**src/rtl/dcache_ctrl.sv**
```systemverilog
// Data-cache controller: same-cycle hit resolution with store merge, and a
// write-back / allocate / refill miss sequence against a 256-bit memory port.
module dcache_ctrl (
    input  logic         clk_i,
    input  logic         rst_i,
    input  logic         cpu_req_i,
    input  logic         cpu_we_i,
    input  logic [31:0]  cpu_addr_i,
    input  logic [31:0]  cpu_data_i,
    output logic [31:0]  cpu_data_o,
    output logic         cpu_stall_o,
    output logic [3:0]   sram_addr_o,
    output logic [24:0]  sram_tag_o,
    output logic [255:0] sram_data_o,
    output logic         sram_enable_o,
    output logic         sram_write_o,
    input  logic [24:0]  sram_tag_i,
    input  logic [255:0] sram_data_i,
    input  logic         sram_hit_i,
    output logic         mem_enable_o,
    output logic         mem_write_o,
    output logic [31:0]  mem_addr_o,
    output logic [255:0] mem_data_o,
    input  logic [255:0] mem_data_i,
    input  logic         mem_ack_i
);

    typedef enum logic [2:0] {StIdle, StMiss, StWriteback, StAllocate, StRefill} state_e;

    state_e         state_q, state_d;
    logic [255:0]   victim_line_q, victim_line_d;
    logic [31:0]    victim_addr_q, victim_addr_d;
    logic [255:0]   fill_line_q, fill_line_d;
    logic [255:0]   merged_line;

    logic [22:0]    tag;
    logic [3:0]     index;
    logic [2:0]     word;
    logic           unused_byte_bits;

    assign tag              = cpu_addr_i[31:9];
    assign index            = cpu_addr_i[8:5];
    assign word             = cpu_addr_i[4:2];
    assign unused_byte_bits = ^cpu_addr_i[1:0];

    assign sram_addr_o = index;
    assign cpu_data_o  = cpu_req_i ? sram_data_i[{word, 5'b00000} +: 32] : 32'h0;
    assign cpu_stall_o = cpu_req_i & ~((state_q == StIdle) & sram_hit_i);

    // Store data merged into the selected word slot of the hit line
    always_comb begin
        merged_line = sram_data_i;
        merged_line[{word, 5'b00000} +: 32] = cpu_data_i;
    end

    // Tag/status to write; kept independent of the array outputs so the
    // array's tag compare never loops back through this controller.
    always_comb begin
        sram_tag_o = {2'b00, tag};
        if (state_q == StRefill) begin
            sram_tag_o = {2'b10, tag};
        end else if (state_q == StIdle && cpu_we_i) begin
            sram_tag_o = {2'b11, tag};
        end
    end

    // Next-state, latch enables and array/memory strobes
    always_comb begin
        state_d       = state_q;
        victim_line_d = victim_line_q;
        victim_addr_d = victim_addr_q;
        fill_line_d   = fill_line_q;
        sram_enable_o = 1'b0;
        sram_write_o  = 1'b0;
        sram_data_o   = '0;
        mem_enable_o  = 1'b0;
        mem_write_o   = 1'b0;
        mem_addr_o    = '0;
        mem_data_o    = '0;
        unique case (state_q)
            StIdle: begin
                sram_enable_o = cpu_req_i;
                if (cpu_req_i) begin
                    if (sram_hit_i) begin
                        if (cpu_we_i) begin
                            sram_write_o = 1'b1;
                            sram_data_o  = merged_line;
                        end
                    end else begin
                        state_d = StMiss;
                    end
                end
            end
            StMiss: begin
                sram_enable_o = cpu_req_i;
                victim_line_d = sram_data_i;
                victim_addr_d = {sram_tag_i[22:0], index, 5'b00000};
                state_d       = (sram_tag_i[24] && sram_tag_i[23]) ? StWriteback : StAllocate;
            end
            StWriteback: begin
                mem_enable_o = 1'b1;
                mem_write_o  = 1'b1;
                mem_addr_o   = victim_addr_q;
                mem_data_o   = victim_line_q;
                if (mem_ack_i) begin
                    state_d = StAllocate;
                end
            end
            StAllocate: begin
                mem_enable_o = 1'b1;
                mem_addr_o   = {cpu_addr_i[31:5], 5'b00000};
                if (mem_ack_i) begin
                    fill_line_d = mem_data_i;
                    state_d     = StRefill;
                end
            end
            StRefill: begin
                sram_enable_o = 1'b1;
                sram_write_o  = 1'b1;
                sram_data_o   = fill_line_q;
                state_d       = StIdle;
            end
            default: state_d = StIdle;
        endcase
        // Reset abandons any in-flight transaction and blocks array writes at once
        if (rst_i) begin
            sram_write_o = 1'b0;
            mem_enable_o = 1'b0;
            mem_write_o  = 1'b0;
            mem_addr_o   = '0;
            mem_data_o   = '0;
        end
    end

    // State and miss-bookkeeping registers
    always_ff @(posedge clk_i) begin
        if (rst_i) begin
            state_q       <= StIdle;
            victim_line_q <= '0;
            victim_addr_q <= '0;
            fill_line_q   <= '0;
        end else begin
            state_q       <= state_d;
            victim_line_q <= victim_line_d;
            victim_addr_q <= victim_addr_d;
            fill_line_q   <= fill_line_d;
        end
    end

endmodule

```
**config.mk**
```make
export PLATFORM = ihp-sg13g2
export DESIGN_NAME = dcache_ctrl
export DESIGN_NICKNAME = d
export VERILOG_FILES = /design/src/rtl/dcache_ctrl.sv
export SDC_FILE = /design/constraint.sdc
export NUM_CORES = 2
export LEC_CHECK = 0
export ABC_AREA = 1
export BUFFER_PORTS_ARGS = -buffer_cell sg13g2_buf_1
export CORE_ASPECT_RATIO = 0.6
export CORE_MARGIN = 22
export CORE_UTILIZATION = 25
export DETAILED_ROUTE_END_ITERATION = 12
export GPL_TIMING_DRIVEN = 1
export PLACE_DENSITY_LB_ADDON = 0.2
export SETUP_SLACK_MARGIN = 0.05
export SLEW_MARGIN = 30
export SYNTH_ARGS = -nofsm -noshare
export SYNTH_HDL_FRONTEND = slang
export SYNTH_SLANG_ARGS = --single-unit
```
**constraint.sdc**
```tcl
create_clock -name clk_i -period 3 [get_ports clk_i]
set_input_delay 0.6 -clock clk_i [delete_from_list [all_inputs] [get_ports clk_i]]
set_output_delay 0.6 -clock clk_i [all_outputs]
set_load 0.03 [all_outputs]
```
# == Word-level counts from Yosys, hierarchy flattened ==
# Index checks and enable logic that the tools add are counted.
# word_totals
ff_bits,542
input_bits,607
output_inout_bits,610
elab_cells,54
# op_classes
addsub,1
eq_ne,8
n_shift,3
n_mux,28
n_bitwise,3
reduce_logical,7
# op_table
op,n
$mux 256,5
$pmux 256 s2,1
$bwmux 256,1
$shift 32x10->256 const A,1
$shiftx 256x9->32,1
$shiftx 32x10->256,1
$mux 32,2
$pmux 32 s2,1
$mux 25,2
$mux 3,4
$pmux 3 s4,1
$neg 8->10,1
$mux 1,9
$ne 2x2->1 const B,4
$eq 3x2->1 const B,2
$pmux 1 s2,2
$reduce_and 4->1,1
$reduce_or 2->1,2
$eq 3x1->1 const B,1
$eq 3x3->1 const B,1
$logic_not 3->1,1
$and 1x1->1,2
$logic_and 1x1->1,2
$reduce_and 2->1,1
$not 1->1,1

# == Longest topological paths before layout ==
# logic_depth
ltp_word,7
ltp_mapped,11
depth_no_buf,8

# == Worst setup path before layout ==
# No wires, ideal clock.
# synth_timing
path_type,input-to-output
startpoint,input port rst_i
endpoint,output port mem_data_o[236]
arrival_time_ps,1450
required_time_ps,2400
slack_ps,950
path_stages,7
n_path_buf,4
cell_sequence,buf_2 nor2_2 nand2_1 buf_2 buf_2 buf_2 nor2_1
# synth_via
elab_chain_len,1
# synth_rtl
item,line,rtl
start: declaration,5,"input logic rst_i,"
$mux 256,126,if (rst_i) begin
end: declaration,23,"output logic [255:0] mem_data_o,"
# Every way passes these cells.

# == Worst setup path in the final report ==
# layout_timing
startpoint,input port cpu_addr_i[2]
endpoint,output port cpu_data_o[10]
# layout_via
elab_chain_len,2
# layout_rtl
item,line,rtl
start: declaration,8,"input logic [31:0] cpu_addr_i,"
$shiftx 256x9->32,47,"assign cpu_data_o = cpu_req_i ? sram_data_i[{word, 5'b00000} +: 32] : 32'h0;"
$mux 32,47,
end: declaration,10,"output logic [31:0] cpu_data_o,"
# Every way passes these cells.

==> impl_metrics.toml <==
[floorplan]
die_area_um2 = 301000
die_w_um = 693
rows = 102
die_h_um = 434
nWellTaps = 0
coreArea_um2 = 250000
start_util_pct = 25.3
pin_count = 1217

[power]
p_total_mw = 23.1
ir_drop_mv = 16.1
p_leak_nw = 10700
powerDensity_nw_per_um2 = 272

[detailed_routing]
firstDrtPassIters = 5
vias = 39100
drcViolationCount = 0
vias_per_cell = 5.62
ant_nets = 0
wl_um = 323000
drt-initial-drc-count = 2586
routedWlPerCell_um = 46.5

[setup_path]
worstSetupEndpointType = "primary output"
worstPathRequired_ns = 2.40
worst_path_largest_cell_delay_ns = 0.30
cp.buffers_inverters = 6
slowest_stage = "nor2b_1"
path_cells = "buf_2, buf_8, nor2_1, buf_2, buf_1, buf_1, nand2_1, nor2b_1, nand2_1, nor2b_1, buf_8"
cp.arrival_ns = 2.23
critPathLaunchType = "input port"
crit_family = "buffers and inverters"
worstPathMaxFanout = 8
crit_type = "in2out"

[logic_synthesis]
synthFlopType = "dfrbpq_1"
ys_ff_latch = 542
yosysUniqueCellTypes = 26
synth_most_common_cell = "nor2_1"
avgSynthCellArea_um2 = 13.0
yosysWarnings = 1
yosysSeqAreaShare_pct = 42.0
synth_area_leaders = "dfrbpq_1 (42%), o21ai_1 (11%), nor2_1 (9.9%)"
synthCells = 4859
netlist_top_cells_count = "nor2_1 (862), nand2_1 (837), o21ai_1 (794)"
synth_top_area_share_pct = 42.0
synth_area_um2 = 63200
synth.largest_area_cell = "dfrbpq_1"

[clocking]
cts_tree = "done"
numCtsBuffers = 85
postCtsResizedCells = 1
cts_setup_buffers = 0
cts_root_buf = "buf_16"
h-tree-depth = 4
clock_sinks = 542
cts_buffer_depth = 3
worst_skew_pair.late_latency_ns = 0.37
path_clk_slew_ns = 0.02
cts_hold_buf = 0

[timing]
worst_pin_slew_ns = 0.603
hold_slack_ns = 0.288
drv_fanout = 1
maxSlewViolCount = 0
max_freq_mhz = 353
skew_ns = 0.0151
setup_tns_ns = 0
post-route-period-util_pct = 94.5
slew_headroom_pct = 76.0
final_hold_viol_count = 0
setup_viol = 0
rsz0062_at_grt = "false"
fin_crit_ns = 2.83

[final_layout]
nets = 7546
fin_util_pct = 33.9
stdcell_area_um2 = 84900
drive_gt1_share_pct = 12.9
fillers = 17100
synthToLayoutAreaGrowth_pct = 34.3

[grt]
grt_pass1_vias = 39400
grt_pass1_wl_um = 412000
antenna_found_initial = 16
grtUsageTotal_pct = 13.4
grt-ovfl-total = 0
grt_max_degree = 17

[place]
gp_congestion = 0.620
place_area_um2 = 80500
port_buffers = 1209
dp_hpwl_um = 279000

[worst_hold_path]
hp-class = "reg2reg"

[job]
drv_cap = 0

[outcome]
violations = "fanout limit"
status = "finished, violations left"
[sequential cells by signal, summed over array words and instances (netlist names)]
name           count
state_q            3
victim_line_q    256
victim_addr_q     27
fill_line_q      256
[cells in the final DEF, fill, tap and decap left out, types with 33 or more instances in the layout]
cell	Yosys	routed
nor2b_1	160	160
buf_16	24	97
tiehi	1	542
nand2_2	402	404
nand3_1	95	95
buf_1	156	1503
o21ai_1	794	794
buf_8	27	270
dfrbpq_1	542	542
inv_1	368	368
nor2_1	862	862
a21oi_1	312	312
nand2_1	837	835
a22oi_1	33	33
buf_2	182	68
[cell families after synthesis]
family                 synth area share [%]
AND/OR/NAND/NOR                        30.2
AO/OA/AOI/OAI                          16.5
buffers and inverters                  11.3
flip-flops                             42.0
other                                0.0230
[metal layers]
| layer | track usage (%) | routed length, µm |
|---|---|---|
| Metal5 | 0.494 | 3750 |
| Metal4 | 0.402 | 10500 |
| Metal3 | 24.4 | 161000 |
| Metal2 | 28.4 | 148000 |
[stage by stage]
stage | setup WS [ns] | std cells
after floorplan | 0.950 | 5404
final | 0.166 | 6952
after CTS | 0.0614 | 6951
after global placement | -0.0322 | 6851
after global routing | 0.0810 | 6952
after detailed placement | -0.0183 | 6852
[worst paths after layout]
| check | startpoint | endpoint | slack [ns] | cells past startpoint |
|---|---|---|---|---|
| worst max-delay path | cpu_addr_i[2] | cpu_data_o[10] | 0.17 | 11 |
| worst min-delay path | victim_line_q[68] | victim_line_q[68] | 0.29 | 2 |
| worst max register to register | state_q[2] | fill_line_q[18] | 0.94 | 10 |
| worst min register to register | victim_line_q[68] | victim_line_q[68] | 0.29 | 2 |
[worst reg2reg max path, delay by kind of cell (launching register included)]
kind	cells	stage delay, ns
and+or+nand+nor	3	0.56
buffers and inverters	6	1.08
AOI/OAI and AO/OA	1	0.10
DFF	1	0.19
[power breakdown]
| group | internal [mW] | switching [mW] |
|---|---|---|
| registers | 11.2 | 0.196 |
| clock network | 4.70 | 2.60 |
| logic | 1.33 | 3.07 |
[layout make-up]
class	count	area (µm²)	share of cell area (%)
multi-input cells	3504	29500	34.8
flip-flops and latches	542	26600	31.3
repair buffers	1868	18300	21.5
clock buffers	97	4400	5.18
tie cells	547	3970	4.67
inverters	391	2180	2.56
clock inverters	2	10.9	0.0128
diodes	1	5.44	0.00641
(Power assumes the default switching activity.)
